===== config.mk =====
export PLATFORM = ihp-sg13g2
export DESIGN_NAME = alu_arbiter
export DESIGN_NICKNAME = d
export VERILOG_FILES = /design/src/rtl/alu_pkg.sv /design/src/rtl/alu_addsub.sv /design/src/rtl/alu_arbiter.sv
export SDC_FILE = /design/constraint.sdc
export NUM_CORES = 1
export LEC_CHECK = 0
export BUFFER_PORTS_ARGS = -buffer_cell sg13g2_buf_2
export CORE_MARGIN = 20
export CORE_UTILIZATION = 40
export CTS_CLUSTER_SIZE = 8
export DETAILED_ROUTE_END_ITERATION = 10
export SYNTH_ARGS = -nofsm -noshare
export SYNTH_HDL_FRONTEND = slang
export SYNTH_HIERARCHICAL = 1
export SYNTH_SLANG_ARGS = --single-unit

===== constraint.sdc =====
create_clock -name clk -period 1.6 [get_ports clk]
set_input_delay 0.16 -clock clk [delete_from_list [all_inputs] [get_ports clk]]
set_output_delay 0.16 -clock clk [all_outputs]
set_load 0.02 [all_outputs]

===== src/rtl/alu_pkg.sv =====
// Shared definitions for the shared add/subtract ALU and its two-port arbiter.
package alu_pkg;

  localparam int DATA_W = 8;

  localparam logic ID_DP = 1'b0;
  localparam logic ID_AU = 1'b1;

  typedef enum logic [1:0] {
    ST_IDLE = 2'd0,
    ST_EXEC = 2'd1,
    ST_DONE = 2'd2
  } state_t;

endpackage


===== src/rtl/alu_addsub.sv =====
// Combinational 8-bit add/subtract with two's-complement signed-overflow flag.
module alu_addsub
  import alu_pkg::*;
(
  input  logic              i_sub,
  input  logic [DATA_W-1:0] i_a,
  input  logic [DATA_W-1:0] i_b,
  output logic [DATA_W-1:0] o_z,
  output logic              o_ofs
);

  logic [DATA_W-1:0] w_bEff;
  logic [DATA_W-1:0] w_carryIn;

  // Subtraction is A + ~B + 1, so one overflow rule covers both operations.
  assign w_bEff    = i_sub ? ~i_b : i_b;
  assign w_carryIn = {{(DATA_W-1){1'b0}}, i_sub};
  assign o_z       = i_a + w_bEff + w_carryIn;
  assign o_ofs     = (i_a[DATA_W-1] == w_bEff[DATA_W-1]) &&
                     (o_z[DATA_W-1] != i_a[DATA_W-1]);

endmodule


===== src/rtl/alu_arbiter.sv =====
// Round-robin sharing of one add/subtract ALU between two requesters, with a
// registered, ID-tagged response channel and a saturating overflow counter.
module alu_arbiter
  import alu_pkg::*;
(
  input  logic              clk,
  input  logic              rst,
  input  logic              req0_valid,
  output logic              req0_ready,
  input  logic [DATA_W-1:0] req0_a,
  input  logic [DATA_W-1:0] req0_b,
  input  logic              req0_sub,
  input  logic              req1_valid,
  output logic              req1_ready,
  input  logic [DATA_W-1:0] req1_a,
  input  logic [DATA_W-1:0] req1_b,
  input  logic              req1_sub,
  output logic              rsp_valid,
  input  logic              rsp_ready,
  output logic              rsp_id,
  output logic [DATA_W-1:0] rsp_z,
  output logic              rsp_ofs,
  output logic              rsp_zero,
  output logic [DATA_W-1:0] ovf_count
);

  state_t            r_state;
  state_t            w_next;
  logic              r_last;
  logic              w_grant0;
  logic              w_grant1;

  logic [DATA_W-1:0] r_opA;
  logic [DATA_W-1:0] r_opB;
  logic              r_opSub;
  logic              r_opId;

  logic              r_rspValid;
  logic              r_rspId;
  logic [DATA_W-1:0] r_rspZ;
  logic              r_rspOfs;
  logic              r_rspZero;
  logic [DATA_W-1:0] r_ovfCount;

  logic [DATA_W-1:0] w_aluZ;
  logic              w_aluOfs;

  alu_addsub u_addsub (
    .i_sub (r_opSub),
    .i_a   (r_opA),
    .i_b   (r_opB),
    .o_z   (w_aluZ),
    .o_ofs (w_aluOfs)
  );

  // On a tie the requester not served last time wins; r_last resets to 1.
  always_comb begin
    w_next   = r_state;
    w_grant0 = 1'b0;
    w_grant1 = 1'b0;
    case (r_state)
      ST_IDLE: begin
        if (req0_valid && (!req1_valid || r_last)) begin
          w_grant0 = 1'b1;
        end else if (req1_valid) begin
          w_grant1 = 1'b1;
        end
        if (w_grant0 || w_grant1) begin
          w_next = ST_EXEC;
        end
      end
      ST_EXEC: w_next = ST_DONE;
      ST_DONE: begin
        if (rsp_ready) begin
          w_next = ST_IDLE;
        end
      end
      default: w_next = ST_IDLE;
    endcase
  end

  always_ff @(posedge clk or posedge rst) begin
    if (rst) begin
      r_state <= ST_IDLE;
      r_last  <= 1'b1;
      r_opA   <= '0;
      r_opB   <= '0;
      r_opSub <= 1'b0;
      r_opId  <= ID_DP;
    end else begin
      r_state <= w_next;
      if (w_grant0 || w_grant1) begin
        r_opA   <= w_grant1 ? req1_a   : req0_a;
        r_opB   <= w_grant1 ? req1_b   : req0_b;
        r_opSub <= w_grant1 ? req1_sub : req0_sub;
        r_opId  <= w_grant1 ? ID_AU    : ID_DP;
        r_last  <= w_grant1 ? ID_AU    : ID_DP;
      end
    end
  end

  // Response fields are loaded once in EXEC and then held until consumed.
  always_ff @(posedge clk or posedge rst) begin
    if (rst) begin
      r_rspValid <= 1'b0;
      r_rspId    <= ID_DP;
      r_rspZ     <= '0;
      r_rspOfs   <= 1'b0;
      r_rspZero  <= 1'b0;
      r_ovfCount <= '0;
    end else begin
      case (r_state)
        ST_EXEC: begin
          r_rspValid <= 1'b1;
          r_rspId    <= r_opId;
          r_rspZ     <= w_aluZ;
          r_rspOfs   <= w_aluOfs;
          r_rspZero  <= (w_aluZ == '0);
        end
        ST_DONE: begin
          if (rsp_ready) begin
            r_rspValid <= 1'b0;
            if (r_rspOfs && (r_ovfCount != {DATA_W{1'b1}})) begin
              r_ovfCount <= r_ovfCount + 1'b1;
            end
          end
        end
        default: ;
      endcase
    end
  end

  assign req0_ready = w_grant0;
  assign req1_ready = w_grant1;
  assign rsp_valid  = r_rspValid;
  assign rsp_id     = r_rspId;
  assign rsp_z      = r_rspZ;
  assign rsp_ofs    = r_rspOfs;
  assign rsp_zero   = r_rspZero;
  assign ovf_count  = r_ovfCount;

endmodule


===== ihp-sg13g2_excerpts/config.mk =====
# Some lines of ihp-sg13g2/config.mk
# The design's config.mk overrides what is set with ?=.
export DONT_USE_CELLS += \
sg13g2_lgcp_1 \
sg13g2_sighold \
sg13g2_slgcp_1 \
sg13g2_dfrbp_2
export IO_PLACER_V ?= Metal2
export IO_PLACER_H ?= Metal3
export MIN_ROUTING_LAYER    ?= Metal2
export MAX_ROUTING_LAYER    ?= Metal5

===== ihp-sg13g2_excerpts/tech.lef =====
# Some lines of ihp-sg13g2/lef/sg13g2_tech.lef
LAYER Metal1
  TYPE ROUTING ;
  DIRECTION HORIZONTAL ;
  PITCH 0.42 ;
  WIDTH 0.16 ;
END Metal1
LAYER Metal2
  TYPE ROUTING ;
  DIRECTION VERTICAL ;
  PITCH 0.48 ;
  WIDTH 0.20 ;
END Metal2
LAYER Metal3
  TYPE ROUTING ;
  DIRECTION HORIZONTAL ;
  PITCH 0.42 ;
  WIDTH 0.20 ;
END Metal3
LAYER Metal4
  TYPE ROUTING ;
  DIRECTION VERTICAL ;
  PITCH 0.48 ;
  WIDTH 0.20 ;
END Metal4
LAYER Metal5
  TYPE ROUTING ;
  DIRECTION HORIZONTAL ;
  PITCH 0.42 ;
  WIDTH 0.20 ;
END Metal5
# Some lines of ihp-sg13g2/lef/sg13g2_stdcell.lef
SITE CoreSite
  CLASS CORE ;
  SIZE 0.48 BY 3.78 ;
END CoreSite

===== ihp-sg13g2_excerpts/setRC.tcl =====
# Some lines of ihp-sg13g2/setRC.tcl
# Resistance in kohm and capacitance in pF, per um of wire. Final timing uses extracted values instead.
set_layer_rc -layer Metal2 -resistance 2.53519E-03 -capacitance 1.69121E-04
set_layer_rc -layer Metal3 -resistance 1.54329E-03 -capacitance 1.82832E-04
set_layer_rc -layer Metal4 -resistance 6.31424E-04 -capacitance 1.66454E-04
set_layer_rc -layer Metal5 -resistance 6.84051E-04 -capacitance 8.57431E-05
set_wire_rc -signal -resistance 2.07259E-03 -capacitance 1.73072E-04
set_wire_rc -clock -resistance 2.48603E-03 -capacitance 1.44812E-04

===== ihp-sg13g2_excerpts/cells.lib =====
/* Excerpt of the cell library that the flow read, with its values unchanged. It holds, for a
   selection of cell families, the type with the most instances after synthesis of run 1. Some cells
   of the worst setup path after synthesis of run 1 are included. Delay tables are given for some
   arcs of that path, cut to the rows and columns near its slews and loads. Of an arc's conditions,
   only those that set its delay on the path are kept. Other cells, attributes and tables are
   omitted. */
/* ihp-sg13g2/lib/sg13g2_stdcell_typ_1p20V_25C.lib */
library (sg13g2_stdcell_typ_1p20V_25C) {
  delay_model : table_lookup;
  capacitive_load_unit (1,pf);
  leakage_power_unit : "1pW";
  time_unit : "1ns";
  voltage_unit : "1V";
  input_threshold_pct_fall : 50;
  input_threshold_pct_rise : 50;
  nom_temperature : 25;
  nom_voltage : 1.2;
  output_threshold_pct_fall : 50;
  output_threshold_pct_rise : 50;
  slew_lower_threshold_pct_fall : 20;
  slew_lower_threshold_pct_rise : 20;
  slew_upper_threshold_pct_fall : 80;
  slew_upper_threshold_pct_rise : 80;
  operating_conditions (sg13g2_stdcell_typ_1p20V_25C) {
    process : 1;
    temperature : 25;
    voltage : 1.2;
  }
  lu_table_template (TIMING_DELAY_7x7ds1) {
    variable_1 : input_net_transition;
    variable_2 : total_output_net_capacitance;
  }
  cell (sg13g2_a221oi_1) {
    area : 14.5152;
    pin (Y) {
      direction : "output";
      function : "!((A1*A2)+(B1*B2)+C1)";
      timing () {
        related_pin : "B2";
        timing_sense : negative_unate;
        timing_type : combinational;
        when : "(A1 * !A2 * B1 * !C1)";
        cell_rise (TIMING_DELAY_7x7ds1) {
          index_1 ("0.0186, 0.0966, 0.174");
          index_2 ("0.001, 0.0234, 0.039");
          values ( \
            "0.107336, 0.3069, 0.444153", \
            "0.136267, 0.33759, 0.475176", \
            "0.157489, 0.364341, 0.502094" \
          );
        }
      }
    }
    pin (A1) {
      direction : "input";
      capacitance : 0.00296655;
    }
    pin (A2) {
      direction : "input";
      capacitance : 0.00300247;
    }
    pin (B1) {
      direction : "input";
      capacitance : 0.00292453;
    }
    pin (B2) {
      direction : "input";
      capacitance : 0.00302059;
    }
    pin (C1) {
      direction : "input";
      capacitance : 0.0028559;
    }
  }
  cell (sg13g2_dfrbpq_1) {
    area : 48.9888;
    cell_leakage_power : 510.516;
    pin (Q) {
      direction : "output";
      function : "IQ";
    }
    pin (CLK) {
      direction : "input";
      capacitance : 0.00276968;
    }
    pin (D) {
      direction : "input";
      capacitance : 0.00141962;
    }
    pin (RESET_B) {
      direction : "input";
      capacitance : 0.00508666;
    }
    ff (IQ,IQN) {
      clear : "RESET_B'";
      clocked_on : "CLK";
      next_state : "D";
    }
  }
  cell (sg13g2_inv_1) {
    area : 5.4432;
    cell_leakage_power : 63.0032;
    pin (Y) {
      direction : "output";
      function : "!(A)";
    }
    pin (A) {
      direction : "input";
      capacitance : 0.00286745;
    }
  }
  cell (sg13g2_nand2_2) {
    area : 10.8864;
    pin (Y) {
      direction : "output";
      function : "!(A*B)";
      timing () {
        related_pin : "B";
        timing_sense : negative_unate;
        timing_type : combinational;
        cell_fall (TIMING_DELAY_7x7ds1) {
          index_1 ("0.0186, 0.0966");
          index_2 ("0.001, 0.0468");
          values ( \
            "0.0335398, 0.133185", \
            "0.0573555, 0.170153" \
          );
        }
      }
    }
    pin (A) {
      direction : "input";
      capacitance : 0.00559162;
    }
    pin (B) {
      direction : "input";
      capacitance : 0.00571313;
    }
  }
  cell (sg13g2_nor4_1) {
    area : 10.8864;
    pin (Y) {
      direction : "output";
      function : "!(A+B+C+D)";
      timing () {
        related_pin : "B";
        timing_sense : negative_unate;
        timing_type : combinational;
        cell_rise (TIMING_DELAY_7x7ds1) {
          index_1 ("0.0186, 0.0966, 0.174");
          index_2 ("0.001, 0.0234, 0.039");
          values ( \
            "0.110973, 0.377816, 0.561058", \
            "0.136035, 0.404107, 0.587948", \
            "0.152795, 0.425111, 0.609337" \
          );
        }
      }
    }
    pin (A) {
      direction : "input";
      capacitance : 0.00298675;
    }
    pin (B) {
      direction : "input";
      capacitance : 0.003003;
    }
    pin (C) {
      direction : "input";
      capacitance : 0.00297233;
    }
    pin (D) {
      direction : "input";
      capacitance : 0.00283259;
    }
  }
  cell (sg13g2_o21ai_1) {
    area : 9.072;
    cell_leakage_power : 126.64;
    pin (Y) {
      direction : "output";
      function : "!((A1+A2)*B1)";
    }
    pin (A1) {
      direction : "input";
      capacitance : 0.00337155;
    }
    pin (A2) {
      direction : "input";
      capacitance : 0.0033406;
    }
    pin (B1) {
      direction : "input";
      capacitance : 0.00320963;
    }
  }
  cell (sg13g2_xnor2_1) {
    area : 14.5152;
    pin (Y) {
      direction : "output";
      function : "!(A^B)";
      timing () {
        related_pin : "B";
        timing_sense : non_unate;
        timing_type : combinational;
        cell_fall (TIMING_DELAY_7x7ds1) {
          index_1 ("0.0966, 0.174");
          index_2 ("0.001, 0.0234");
          values ( \
            "0.0675306, 0.173567", \
            "0.0833229, 0.204682" \
          );
        }
      }
    }
    pin (A) {
      direction : "input";
      capacitance : 0.00562179;
    }
    pin (B) {
      direction : "input";
      capacitance : 0.00508831;
    }
  }
}

* The excerpt's cells in the synthesized netlist of run 1 *
cells by type
  library cell                   number  total area (µm²)
  dfrbpq_1                       41      2,008.5
  o21ai_1                        33      299.4
  inv_1                          33      179.6
  xnor2_1                        12      174.2
  a221oi_1                       4       58.1
  nor4_1                         3       32.7
  nand2_2                        2       21.8
  types not in the excerpt (24)  155     1,724.8
  total                          283     4,499.0

* Worst setup path after synthesis of run 1, arc by arc *
No wires, ideal clock.

start of the path
  path type = flip-flop to flip-flop
  clock arrival at the launching flip-flop = 0.0000 ns

arcs
  library cell  pins    transitions  slew at the input (ns)  fanout  load (pF)  cell delay (ns)  arrival at the output (ns)
  dfrbpq_1      CLK->Q  rise->fall   0.0000                  2       0.0112     0.1704           0.1704
  buf_8         A->X    fall->fall   0.0438                  9       0.0271     0.0843           0.2547
  a21o_1        A1->X   fall->fall   0.0265                  1       0.0030     0.1006           0.3553
  a221oi_1      B2->Y   fall->rise   0.0283                  2       0.0083     0.1761           0.5314
  or3_2         B->X    rise->rise   0.1722                  3       0.0121     0.1615           0.6928
  nand2_2       B->Y    rise->fall   0.0443                  2       0.0085     0.0585           0.7514
  a221oi_1      B2->Y   fall->rise   0.0418                  1       0.0051     0.1526           0.9040
  xnor2_1       B->Y    rise->fall   0.1338                  2       0.0058     0.0992           1.0032
  nor4_1        B->Y    fall->rise   0.0631                  1       0.0029     0.1483           1.1515
  nand2_1       A->Y    rise->fall   0.1154                  1       0.0033     0.0681           1.2195
  o21ai_1       A1->Y   fall->rise   0.0488                  1       0.0014     0.0808           1.3003

at the end point
  arrival = 1.3003 ns
  data required time = 1.4716 ns
  setup slack = 0.1713 ns

==> tab_implementation.tex, run 1 <==
\begin{tabular}{lr}
\hline
Metric & Value \\
\hline
\multicolumn{2}{l}{\textbf{Routing}} \\
\quad Routed Antenna Nets & 0 \\
\quad Via density per instance & 5.67 \\
\quad Post-detailed-routing wire length & between 8000 and 9000 µm \\
\quad Metal4 wire length & 70 µm \\
\quad DRC violation count after routing & 0 \\
\quad First-pass iteration count of the detailed router & 4 \\
\quad Wire length on Metal3 & 4100 µm \\
\quad Average wire per cell in the routed design & 22.0 µm \\
\quad Starting DRC count in detailed routing & around 100 \\
\quad Routed via count & 2,162 \\
\quad Wire length on Metal2 & 4220 µm \\
\multicolumn{2}{l}{\textbf{Global routing}} \\
\quad Routing usage on Metal3 & 0.0979 \\
\quad Total global routing track utilization & 0.0544 \\
\quad Overall overflow remaining after global route & 0 \\
\quad Metal2 track demand over resource & 0.122 \\
\quad Peak-usage layer in the global routing report & Metal2 \\
\quad Number of antenna violations at the first check in global routing & 0 \\
\quad Vias in the first global route & between 2,000 and 2,500 \\
\quad Wire length of the first global-routing pass & 13,300 µm \\
\quad Metal4 usage in global routing & 0 \\
\quad Pin count of the biggest net entering global routing & 9 \\
\multicolumn{2}{l}{\textbf{Floorplanning}} \\
\quad Die span in y & around 150 µm \\
\quad Top-level I/O count & 61 \\
\quad Area inside the core boundary & 10,800 µm² \\
\quad Area enclosed by the die boundary & 21,300 µm² \\
\quad \# rows & 27 \\
\quad Initial standard-cell utilization of the core & 0.418 \\
\quad Horizontal extent of the die & approximately 150 µm \\
\quad Tapcells inserted & 0 \\
\multicolumn{2}{l}{\textbf{Pwr}} \\
\quad Sequential share of power & 0.436 \\
\quad Clk pwr share & 0.087 \\
\quad Overall power consumption & about 5.2 mW \\
\quad Total net switching power & approximately 1.8 mW \\
\quad Maximum vdd ir drop & 11.7 mV \\
\quad Fraction of power spent switching nets & 0.346 \\
\quad Power per unit of standard cell area & 971 nW/µm² \\
\quad Internal power consumption & 3.40 mW \\
\quad Pleak & 363 nW \\
\quad Proportion of power drawn by combinational gates & 0.477 \\
\multicolumn{2}{l}{\textbf{STA}} \\
\quad Maximum frequency from static timing analysis & between 600 and 700 MHz \\
\quad Total count of max-transition violations in the final report & 0 \\
\quad Final period utilization & 0.960 \\
\quad Least setup slack across all paths after layout & 0.0645 ns \\
\quad Post-layout minimum cycle time & approximately 1.5 ns \\
\quad Worst rel slew slack & 0.901 \\
\quad Setup Skew & 0.00285 ns \\
\quad Tightest hold margin & 0.0873 ns \\
\quad Slew at the pin closest to its max-slew limit & roughly 0.25 ns \\
\quad Final setup violation count & 0 \\
\quad Fin. Hold Viols & 0 \\
\quad Pins over their fanout limit & 0 \\
\multicolumn{2}{l}{\textbf{Logic synthesis}} \\
\quad YS warnings & 4 \\
\quad Summed instance area of the synthesized netlist & around 4500 µm² \\
\quad Most used flip-flop cell after synthesis & dfrbpq\_1 \\
\quad Mean Syn Cell Area & $\sim$16 µm² \\
\quad Complex-gate fraction of the synthesized area & 0.175 \\
\quad Total of flip-flops plus latches after synthesis & 41 \\
\quad Post-Synthesis Net Count & 322 \\
\quad Share of Yosys cell area claimed by the top area cell type & 0.446 \\
\quad Number of distinct library cell variants in the gate-level netlist after synthesis & 31 \\
\quad Simple-gate portion of the synthesized area & 0.185 \\
\quad Top cells by area in the synthesized netlist & dfrbpq\_1 (45\%), o21ai\_1 (6.7\%), mux2\_1 (5.2\%), a22oi\_1 (4.6\%), inv\_1 (4.0\%) \\
\quad Most frequent cell after synthesis & dfrbpq\_1 \\
\quad Combinational family with the most area after synthesis & simple AND/OR/NAND/NOR gates \\
\quad Largest area contributor in the netlist & dfrbpq\_1 \\
\quad Most common library cells after synthesis & dfrbpq\_1 (41), inv\_1 (33), o21ai\_1 (33) \\
\quad Proportion of synthesized chip area in sequential cells & 0.446 \\
\quad Cells after synthesis & $\sim$280 \\
\quad Multiplexer share of the synthesized area & 0.0524 \\
\quad Xor and xnor fraction of the mapped netlist area & 0.0613 \\
\multicolumn{2}{l}{\textbf{Placed design}} \\
\quad Pre-CTS worst setup slack & -0.000291 ns \\
\quad Post-detailed-placement half-perimeter wirelength & 6740 µm \\
\quad Final weighted congestion of routability-driven global placement & 0.538 \\
\quad Number of I/O port buffers & 60 \\
\quad Placed cell count & 359 \\
\multicolumn{2}{l}{\textbf{Final layout}} \\
\quad Final Net Count & $\sim$420 \\
\quad Antenna diode count & 0 \\
\quad Relative area change from synthesis to final layout & 18.9\% \\
\quad Cell Count, Final, Fillers Out & 381 \\
\quad Share of layout cells above drive strength 1 & 0.252 \\
\quad Fill cell count & 645 \\
\multicolumn{2}{l}{\textbf{Critical path}} \\
\quad Crit. End Element & flip-flop \\
\quad Critical Path Fanout Max & 8 \\
\quad Data arrival time of the worst path & 1.63 ns \\
\quad Crit path launch & r\_opSub\$\_DFFE\_PP0P\_ \\
\quad Worst reg2reg path startpoint & r\_opSub\$\_DFFE\_PP0P\_ \\
\quad Crit start category & flip-flop \\
\quad Minimum setup slack among reg-to-reg paths & 0.06 ns \\
\quad Type of the worst setup path & flip-flop to flip-flop \\
\quad Capture point of the worst reg-to-reg path & rsp\_zero\$\_DFFE\_PP0P\_ \\
\quad Data required time of the critical path & 1.70 ns \\
\quad Worst R2R Path Depth & 10 \\
\quad Endpoint of the worst setup timing path & rsp\_zero\$\_DFFE\_PP0P\_ \\
\multicolumn{2}{l}{\textbf{CTS}} \\
\quad Num Clock Sinks & 41 \\
\quad CTS tree & built \\
\quad Insertion delay of the later-clocked pin in the worst-skew pair & 0.23 ns \\
\quad Num CTS Buffers & 9 \\
\quad CTS H-Tree Depth & 3 \\
\quad Bufs on Longest Clock Path & 2 \\
\quad CTS Root Buffer Type & buf\_4 \\
\quad Clock slew at reported path FFs & $\sim$0.040 ns \\
\multicolumn{2}{l}{\textbf{Outcome}} \\
\quad Run status & completed \\
\multicolumn{2}{l}{\textbf{Flow run}} \\
\quad Count of max-cap constraint violations & 0 \\
\multicolumn{2}{l}{\textbf{Min path}} \\
\quad Hold/Removal Path Class & input pin to flip-flop \\
\hline
\end{tabular}
[worst min-delay path by stage]
stage | startpoint | to | slack [ns] | cells past startpoint
6_report | rsp_ready | r_state[1]$_DFFE_PP0P_ | 0.09 | 2
2_1_floorplan | rsp_ready | rsp_valid$_DFFE_PP0P_ | 0.24 | 1
4_1_cts | rsp_ready | r_state[1]$_DFFE_PP0P_ | 0.08 | 2
3_5_place_dp | rsp_zero$_DFFE_PP0P_ | rsp_zero$_DFFE_PP0P_ | 0.28 | 2
5_1_grt | rsp_ready | r_state[1]$_DFFE_PP0P_ | 0.07 | 2
3_3_place_gp | rsp_id$_DFFE_PP0P_ | rsp_id$_DFFE_PP0P_ | 0.28 | 2
[metal layers]
metal / up-vias / part of all wire
Metal4: 0 / 0.0083
Metal3: 14 / 0.49
Metal2: 944 / 0.50
Metal1: 1204 / -
Metal5: - / 0
[stage by stage]
| stage | util | cell area [µm²] | setup TNS (ns) |
|---|---|---|---|
| 6_report | 0.496 | 5350 | 0 |
| 5_1_grt | 0.496 | 5350 | -0.0192 |
| 4_1_cts | 0.489 | 5270 | 0 |
| 3_5_place_dp | 0.473 | 5090 | -0.000291 |
| 3_3_place_gp | 0.473 | 5090 | 0 |
| 2_1_floorplan | - | 4500 | 0 |
[what timing repair did]
item | 4_1_cts | 5_1_grt
pin swaps | 1 | 8
hold buffers | 0 | 0
endpoints found under the setup margin | 1 | 1
setup buffers | 1 | 5
gates resized for setup | 0 | 11
[power groups by stage]
stage	Clock, mW	Combinational [mW]	Sequential (mW)
3_5_place_dp	0	2.36	2.27
3_3_place_gp	0	2.33	2.26
6_report	0.451	2.48	2.26
2_1_floorplan	0	1.77	2.30
4_1_cts	0.465	2.37	2.25
5_1_grt	0.501	2.75	2.31
[logic make-up (layout without fill, tap and decap cells)]
family	after synthesis	after routing
compound gates	79	79
xor+xnor	19	19
buf+inv	47	145
flops	41	41
mux	13	13
simple gates	84	84
[cell usage in the layout, fill, tap and decap left out, types with 5 or more instances in the layout]
cell type  count
nor4_2         5
a21oi_1       18
nand3_1        5
nor2b_1        7
or2_1          7
xnor2_1       12
a22oi_1       19
dfrbpq_1      34
inv_1         40
buf_1         29
nor2_1         8
buf_4         10
buf_2         65
mux2_1        13
dfrbpq_2       7
xor2_1         7
nand2b_1      11
nand2_1       15
o21ai_1       33
nor3_1         5
[flip-flops by register name (all words and copies together), names as in the netlist]
name and flops:
rsp_z 8, rsp_id 1, r_opSub 1, ovf_count 8, rsp_zero 1, r_last 1
r_opB 8, r_opId 1, rsp_valid 1, rsp_ofs 1, r_opA 8, r_state 2
[layout make-up]
type	instances	area (µm²)	area share
clock buffers	9	131	0.0244
clock inverters	7	38.1	0.00712
inverters	34	187	0.0349
multi-input cells	195	2160	0.403
flip-flops and latches	41	2020	0.378
repair buffers	95	815	0.152
[worst max-delay path, stage by stage, from the launching register on]
cell	delay [ns]
dfrbpq_2	0.24
or2_1	0.10
a21oi_1	0.11
nor4_2	0.20
buf_2	0.13
nor3_1	0.05
nor4_2	0.15
xnor2_1	0.12
nor4_2	0.14
nand2_1	0.07
o21ai_1	0.09
Power figures use the tool's default switching activity.
==> run 2, diff against run 1 <==
clock period = 1.74 ns   (was 1.6 ns; I/O delays follow)
==> tab_implementation.tex, run 2 (synthesis results as in run 1) <==
\begin{tabular}{lr}
\hline
Metric & Value \\
\hline
\multicolumn{2}{l}{\textbf{STA}} \\
\quad Pins over their fanout limit & 0 (unchanged) \\
\quad Setup TNS Final & 0 ns (unchanged) \\
\quad Slew at the pin closest to its max-slew limit & 0.249 ns (was 0.248 ns) \\
\quad Post-layout minimum cycle time & 1.63 ns (was 1.54 ns) \\
\quad Maximum frequency from static timing analysis & 614 MHz (was 651 MHz) \\
\quad Final setup violation count & 0 (unchanged) \\
\quad Fin. Hold Viols & 0 (unchanged) \\
\quad Total count of max-transition violations in the final report & 0 (unchanged) \\
\quad Worst rel slew slack & 0.901 (about the same) \\
\quad Final period utilization & 0.935 (was 0.960) \\
\quad Setup Skew & 0.00582 ns (was 0.00285 ns) \\
\quad Tightest hold margin & 0.102 ns (was 0.0873 ns) \\
\multicolumn{2}{l}{\textbf{CTS}} \\
\quad CTS tree & built (unchanged) \\
\quad CTS H-Tree Depth & 3 (unchanged) \\
\quad Insertion delay of the later-clocked pin in the worst-skew pair & 0.23 ns (about the same) \\
\quad CTS Root Buffer Type & buf\_4 (unchanged) \\
\quad Clock slew at reported path FFs & 0.04 ns (about the same) \\
\quad Num Clock Sinks & 41 (unchanged) \\
\quad Bufs on Longest Clock Path & 2 (unchanged) \\
\quad Num CTS Buffers & 9 (unchanged) \\
\multicolumn{2}{l}{\textbf{Routing}} \\
\quad Average wire per cell in the routed design & 22.4 µm (was 22.0 µm) \\
\quad Starting DRC count in detailed routing & 142 (was 102) \\
\quad First-pass iteration count of the detailed router & 4 (unchanged) \\
\quad Via density per instance & 5.75 (was 5.67) \\
\quad Routed Antenna Nets & 0 (unchanged) \\
\quad Post-detailed-routing wire length & 8390 µm (was 8400 µm) \\
\quad DRC violation count after routing & 0 (unchanged) \\
\quad Routed via count & 2,155 (was 2,162) \\
\multicolumn{2}{l}{\textbf{Global routing}} \\
\quad Number of antenna violations at the first check in global routing & 0 (unchanged) \\
\quad Wire length of the first global-routing pass & 13,400 µm (was 13,300 µm) \\
\quad Overall overflow remaining after global route & 0 (unchanged) \\
\quad Vias in the first global route & 2,260 (was 2,253) \\
\quad Total global routing track utilization & 0.0552 (was 0.0544) \\
\quad Pin count of the biggest net entering global routing & 9 (unchanged) \\
\multicolumn{2}{l}{\textbf{Min path}} \\
\quad Hold/Removal Path Class & input pin to flip-flop (unchanged) \\
\multicolumn{2}{l}{\textbf{Pwr}} \\
\quad Power per unit of standard cell area & 882 nW/µm² (was 971 nW/µm²) \\
\quad Clk pwr share & 0.093 (was 0.087) \\
\quad Proportion of power drawn by combinational gates & 0.460 (was 0.477) \\
\quad Fraction of power spent switching nets & 0.343 (was 0.346) \\
\quad Internal power consumption & 3.04 mW (was 3.40 mW) \\
\quad Overall power consumption & 4.63 mW (was 5.19 mW) \\
\quad Sequential share of power & 0.447 (was 0.436) \\
\quad Total net switching power & 1.59 mW (was 1.79 mW) \\
\quad Maximum vdd ir drop & 6.08 mV (was 11.7 mV) \\
\quad Pleak & 369 nW (was 363 nW) \\
\multicolumn{2}{l}{\textbf{Final layout}} \\
\quad Antenna diode count & 0 (unchanged) \\
\quad Cell Count, Final, Fillers Out & 375 (was 381) \\
\quad Most frequent cells in the layout & buf\_2 (60), dfrbpq\_1 (41), inv\_1 (39) (was buf\_2 (65), inv\_1 (40), dfrbpq\_1 (34)) \\
\quad Final Net Count & 409 (was 415) \\
\quad Share of layout cells above drive strength 1 & 0.216 (was 0.252) \\
\quad Most common cell after layout, fill and taps aside & buf\_2 (unchanged) \\
\quad Relative area change from synthesis to final layout & 16.7\% (was 18.9\%) \\
\multicolumn{2}{l}{\textbf{Placed design}} \\
\quad Placed cell count & 357 (was 359) \\
\quad Post-detailed-placement half-perimeter wirelength & 6750 µm (was 6740 µm) \\
\quad Number of I/O port buffers & 60 (unchanged) \\
\quad Final weighted congestion of routability-driven global placement & 0.535 (was 0.538) \\
\multicolumn{2}{l}{\textbf{Critical path}} \\
\quad Type of the worst setup path & flip-flop to flip-flop (unchanged) \\
\quad Crit. End Element & flip-flop (unchanged) \\
\quad Crit start category & flip-flop (unchanged) \\
\quad Critical Path Fanout Max & 8 (unchanged) \\
\quad Data arrival time of the worst path & 1.73 ns (was 1.63 ns) \\
\quad Data required time of the critical path & 1.84 ns (was 1.70 ns) \\
\multicolumn{2}{l}{\textbf{Flow run}} \\
\quad Count of max-cap constraint violations & 0 (unchanged) \\
\multicolumn{2}{l}{\textbf{Outcome}} \\
\quad Run status & completed (unchanged) \\
\multicolumn{2}{l}{\textbf{Floorplanning}} \\
\quad Die span in y & 146 µm (unchanged) \\
\quad \# rows & 27 (unchanged) \\
\quad Top-level I/O count & 61 (unchanged) \\
\quad Area enclosed by the die boundary & 21,300 µm² (unchanged) \\
\quad Tapcells inserted & 0 (unchanged) \\
\quad Area inside the core boundary & 10,800 µm² (unchanged) \\
\quad Initial standard-cell utilization of the core & 0.418 (unchanged) \\
\quad Horizontal extent of the die & 146 µm (unchanged) \\
\hline
\end{tabular}
-- run 2: cell types whose count changed in the layout (fill, tap and decap cells not counted) --
cell	change
dfrbpq_1	+7
dfrbpq_2	-7
buf_2	-5
nor4_1	+2
nor4_2	-2
a21oi_1	+1
a21oi_2	-1
buf_4	-1
inv_1	-1
inv_2	+1
-- run 2: final cells by class --
type                            instances  area (µm²)
Fill cell                             647        5530
Clock buffer                            9         131
Sequential cell                        41        2010
Inverter                               34         189
Clock inverter                          7        38.1
Multi-Input combinational cell        195        2130
Timing Repair Buffer                   89         755
-- run 2: path summary, 6_finish.rpt --
path	slack, ns	startpoint	cells past startpoint	end
min in group asynchronous	0.26	rst	2	r_opA[7]$_DFFE_PP0P_
setup / recovery	0.11	r_opSub$_DFFE_PP0P_	11	rsp_zero$_DFFE_PP0P_
hold reg to reg	0.28	rsp_id$_DFFE_PP0P_	2	rsp_id$_DFFE_PP0P_
max in group asynchronous	0.97	rst	4	r_opA[4]$_DFFE_PP0P_
hold / removal	0.10	rsp_ready	2	r_state[1]$_DFFE_PP0P_
setup reg to reg	0.11	r_opSub$_DFFE_PP0P_	11	rsp_zero$_DFFE_PP0P_
-- run 2: stage by stage --
step / instance area (µm²) / utilization / setup slack (ns)
after floorplan: 4500 / - / 0.311
after global placement: 5070 / 0.470 / 0.167
after detailed placement: 5070 / 0.470 / 0.0986
after CTS: 5230 / 0.486 / 0.0803
after global routing: 5250 / 0.487 / -0.00919
final: 5250 / 0.487 / 0.112
-- run 2: repair_timing --
action                     CTS  global route
resized for setup            0             1
setup buffers                0             2
hold buffers                 0             0
setup endpoints to repair    0             1
-- run 2: worst max-delay path, stage by stage (launching register included) --
cell and delay, ns:
dfrbpq_1 0.27, buf_1 0.14, nand2_1 0.06, a21oi_1 0.13
nor4_2 0.10, buf_1 0.09, nor4_1 0.19, nor4_2 0.09
xnor2_1 0.11, nor4_1 0.17, nand2_1 0.08, o21ai_1 0.08
-- run 2: power groups by stage --
stage | registers, mW | clock network (mW) | logic [mW]
CTS | 2.08 | 0.448 | 2.13
detailed placement | 2.09 | 0 | 2.13
finish | 2.07 | 0.431 | 2.13
global placement | 2.08 | 0 | 2.08
floorplan | 2.12 | 0 | 1.63
global route | 2.12 | 0.483 | 2.36
-- run 2: metal layers --
| metal | up-vias | wire [µm] | track usage |
|---|---|---|---|
| Metal2 | 944 | 4130 | 0.127 |
| Metal3 | 25 | 4140 | 0.0969 |
| Metal4 | 0 | 118 | 0 |
| Metal5 | - | 0 | 0 |
| Metal1 | 1186 | - | - |
==> run 3, diff against run 2 <==
CORE_MARGIN = not set   (was 20)
==> tab_implementation.tex, run 3 (synthesis results as in run 1) <==
\begin{tabular}{lr}
\hline
Metric & Value \\
\hline
\multicolumn{2}{l}{\textbf{Final layout}} \\
\quad Most frequent cells in the layout & buf\_2 (62), inv\_1 (40), dfrbpq\_1 (40) (was buf\_2 (60), dfrbpq\_1 (41), inv\_1 (39)) \\
\quad Relative area change from synthesis to final layout & 16.5\% (was 16.7\%) \\
\quad Most common cell after layout, fill and taps aside & buf\_2 (unchanged) \\
\quad Share of layout cells above drive strength 1 & 0.223 (was 0.216) \\
\quad Utilization after layout & 0.486 (was 0.487) \\
\quad Antenna diode count & 0 (unchanged) \\
\quad Design area & 5240 µm² (was 5250 µm²) \\
\quad Final Net Count & 407 (was 409) \\
\multicolumn{2}{l}{\textbf{Routing}} \\
\quad Post-detailed-routing wire length & 8040 µm (was 8390 µm) \\
\quad Routed via count & 2,109 (was 2,155) \\
\quad Via density per instance & 5.65 (was 5.75) \\
\quad Routed Antenna Nets & 0 (unchanged) \\
\quad First-pass iteration count of the detailed router & 4 (unchanged) \\
\quad Average wire per cell in the routed design & 21.5 µm (was 22.4 µm) \\
\quad DRC violation count after routing & 0 (unchanged) \\
\quad Starting DRC count in detailed routing & 167 (was 142) \\
\multicolumn{2}{l}{\textbf{CTS}} \\
\quad Num Clock Sinks & 41 (unchanged) \\
\quad Num CTS Buffers & 9 (unchanged) \\
\quad CTS tree & built (unchanged) \\
\quad Bufs on Longest Clock Path & 2 (unchanged) \\
\quad Insertion delay of the later-clocked pin in the worst-skew pair & 0.23 ns (about the same) \\
\quad CTS Root Buffer Type & buf\_4 (unchanged) \\
\quad CTS H-Tree Depth & 3 (unchanged) \\
\quad Hold-fix buffers, CTS & 0 (unchanged) \\
\quad Clock slew at reported path FFs & 0.05 ns (was 0.04 ns) \\
\multicolumn{2}{l}{\textbf{STA}} \\
\quad Fin. Hold Viols & 0 (unchanged) \\
\quad Pins over their fanout limit & 0 (unchanged) \\
\quad Maximum frequency from static timing analysis & 631 MHz (was 614 MHz) \\
\quad Final setup violation count & 0 (unchanged) \\
\quad Slew at the pin closest to its max-slew limit & 0.248 ns (was 0.249 ns) \\
\quad Post-layout minimum cycle time & 1.59 ns (was 1.63 ns) \\
\quad Least setup slack across all paths after layout & 0.155 ns (was 0.112 ns) \\
\quad RSZ-0062 raised after global routing & false \\
\quad Setup Skew & 0.00674 ns (was 0.00582 ns) \\
\quad Worst rel slew slack & 0.901 (about the same) \\
\quad Final period utilization & 0.911 (was 0.935) \\
\quad Tightest hold margin & 0.110 ns (was 0.102 ns) \\
\quad Setup TNS Final & 0 ns (unchanged) \\
\quad Total count of max-transition violations in the final report & 0 (unchanged) \\
\multicolumn{2}{l}{\textbf{Placed design}} \\
\quad Placed standard-cell area & 5060 µm² (was 5070 µm²) \\
\quad Pre-CTS worst setup slack & 0.155 ns (was 0.0986 ns) \\
\quad Post-detailed-placement half-perimeter wirelength & 6480 µm (was 6750 µm) \\
\quad Number of I/O port buffers & 60 (unchanged) \\
\quad Final weighted congestion of routability-driven global placement & 0.527 (was 0.535) \\
\multicolumn{2}{l}{\textbf{Critical path}} \\
\quad Cells traversed along the worst timing path & a21o\_1 > a221oi\_1 > or3\_2 > a21oi\_1 > nor4\_2 > xnor2\_1 > nor4\_1 > nand2\_1 > o21ai\_1 (was buf\_1 > nand2\_1 > a21oi\_1 > nor4\_2 > buf\_1 > nor4\_1 > nor4\_2 > xnor2\_1 > nor4\_1 > nand2\_1 > o21ai\_1) \\
\quad Largest stage delay, worst path & 0.25 ns (was 0.27 ns) \\
\quad Data required time of the critical path & 1.84 ns (about the same) \\
\quad Crit. End Element & flip-flop (unchanged) \\
\quad Critical Path Fanout Max & 8 (unchanged) \\
\quad Data arrival time of the worst path & 1.69 ns (was 1.73 ns) \\
\quad Master of the slowest instance on the critical path & dfrbpq\_1 (unchanged) \\
\quad Minimum setup slack among reg-to-reg paths & 0.15 ns (was 0.11 ns) \\
\quad Type of the worst setup path & flip-flop to flip-flop (unchanged) \\
\quad Crit start category & flip-flop (unchanged) \\
\multicolumn{2}{l}{\textbf{Pwr}} \\
\quad Maximum vdd ir drop & 8.62 mV (was 6.08 mV) \\
\quad Pleak & 368 nW (was 369 nW) \\
\quad Power per unit of standard cell area & 880 nW/µm² (was 882 nW/µm²) \\
\multicolumn{2}{l}{\textbf{Floorplanning}} \\
\quad \# rows & 27 (unchanged) \\
\quad Area enclosed by the die boundary & 19,900 µm² (was 21,300 µm²) \\
\quad Horizontal extent of the die & 141 µm (was 146 µm) \\
\quad Area inside the core boundary & 10,800 µm² (unchanged) \\
\quad Tapcells inserted & 0 (unchanged) \\
\quad Top-level I/O count & 61 (unchanged) \\
\quad Initial standard-cell utilization of the core & 0.418 (unchanged) \\
\quad Die span in y & 141 µm (was 146 µm) \\
\multicolumn{2}{l}{\textbf{Global routing}} \\
\quad Pin count of the biggest net entering global routing & 9 (unchanged) \\
\quad Vias in the first global route & 2,261 (was 2,260) \\
\quad Overall overflow remaining after global route & 0 (unchanged) \\
\quad Wire length of the first global-routing pass & 13,000 µm (was 13,400 µm) \\
\quad Number of antenna violations at the first check in global routing & 0 (unchanged) \\
\quad Total global routing track utilization & 0.0578 (was 0.0552) \\
\multicolumn{2}{l}{\textbf{Outcome}} \\
\quad Run status & completed (unchanged) \\
\multicolumn{2}{l}{\textbf{Min path}} \\
\quad Hold/Removal Path Class & input pin to flip-flop (unchanged) \\
\multicolumn{2}{l}{\textbf{Flow run}} \\
\quad Count of max-cap constraint violations & 0 (unchanged) \\
\hline
\end{tabular}
run 3: cell count changes in the layout (fill, tap and decap cells not counted):
cell      change
inv_2         -1
dfrbpq_2      +1
buf_1         -4
dfrbpq_1      -1
inv_1         +1
buf_2         +2
run 3: metrics by stage:
step | total power [mW] | cells
finish | 4.61 | 373
global route | 4.98 | 373
CTS | 4.65 | 372
detailed placement | 4.22 | 356
global placement | 4.19 | 356
floorplan | 3.75 | 283
run 3: metal layers:
metal | up-vias | routed length [µm] | GRT usage
Metal3 | 31 | 3920 | 0.103
Metal4 | 0 | 97 | 0
Metal1 | 1181 | - | -
Metal2 | 897 | 4020 | 0.131
Metal5 | - | 0 | 0
run 3: power breakdown:
part	internal, mW	switching (mW)	total, mW
combinational	0.999	1.12	2.12
clock	0.202	0.216	0.418
sequential	1.84	0.229	2.07
run 3: worst paths after layout:
check | endpoint | start | cells past startpoint
worst max-delay path | rsp_zero$_DFFE_PP0P_ | r_opB[1]$_DFFE_PP0P_ | 9
worst min-delay path | r_state[1]$_DFFE_PP0P_ | rsp_ready | 2
worst max register to register | rsp_zero$_DFFE_PP0P_ | r_opB[1]$_DFFE_PP0P_ | 9
worst min register to register | rsp_valid$_DFFE_PP0P_ | rsp_valid$_DFFE_PP0P_ | 2
max in group asynchronous | rsp_z[6]$_DFFE_PP0P_ | rst | 4
min in group asynchronous | r_last$_DFFE_PP1P_ | rst | 2
run 3: critical path: cells and delay by family, from the launching register on:
family           cells  cell delay (ns)
AND/OR/NAND/NOR      4             0.58
flip-flops           1             0.25
AO/OA/AOI/OAI        4             0.53
XOR/XNOR             1             0.12
run 3: what timing repair did:
action                     in CTS  in global routing
resized for setup               0                  1
setup endpoints to repair       0                  1
setup buffers                   0                  1
run 3: final cells by class:
class,count,area [µm²]
multi-input cells,195,2130
inverters,34,187
fillers,652,5540
clock buffers,9,131
clock inverters,7,38.1
repair buffers,87,744
flip-flops and latches,41,2010
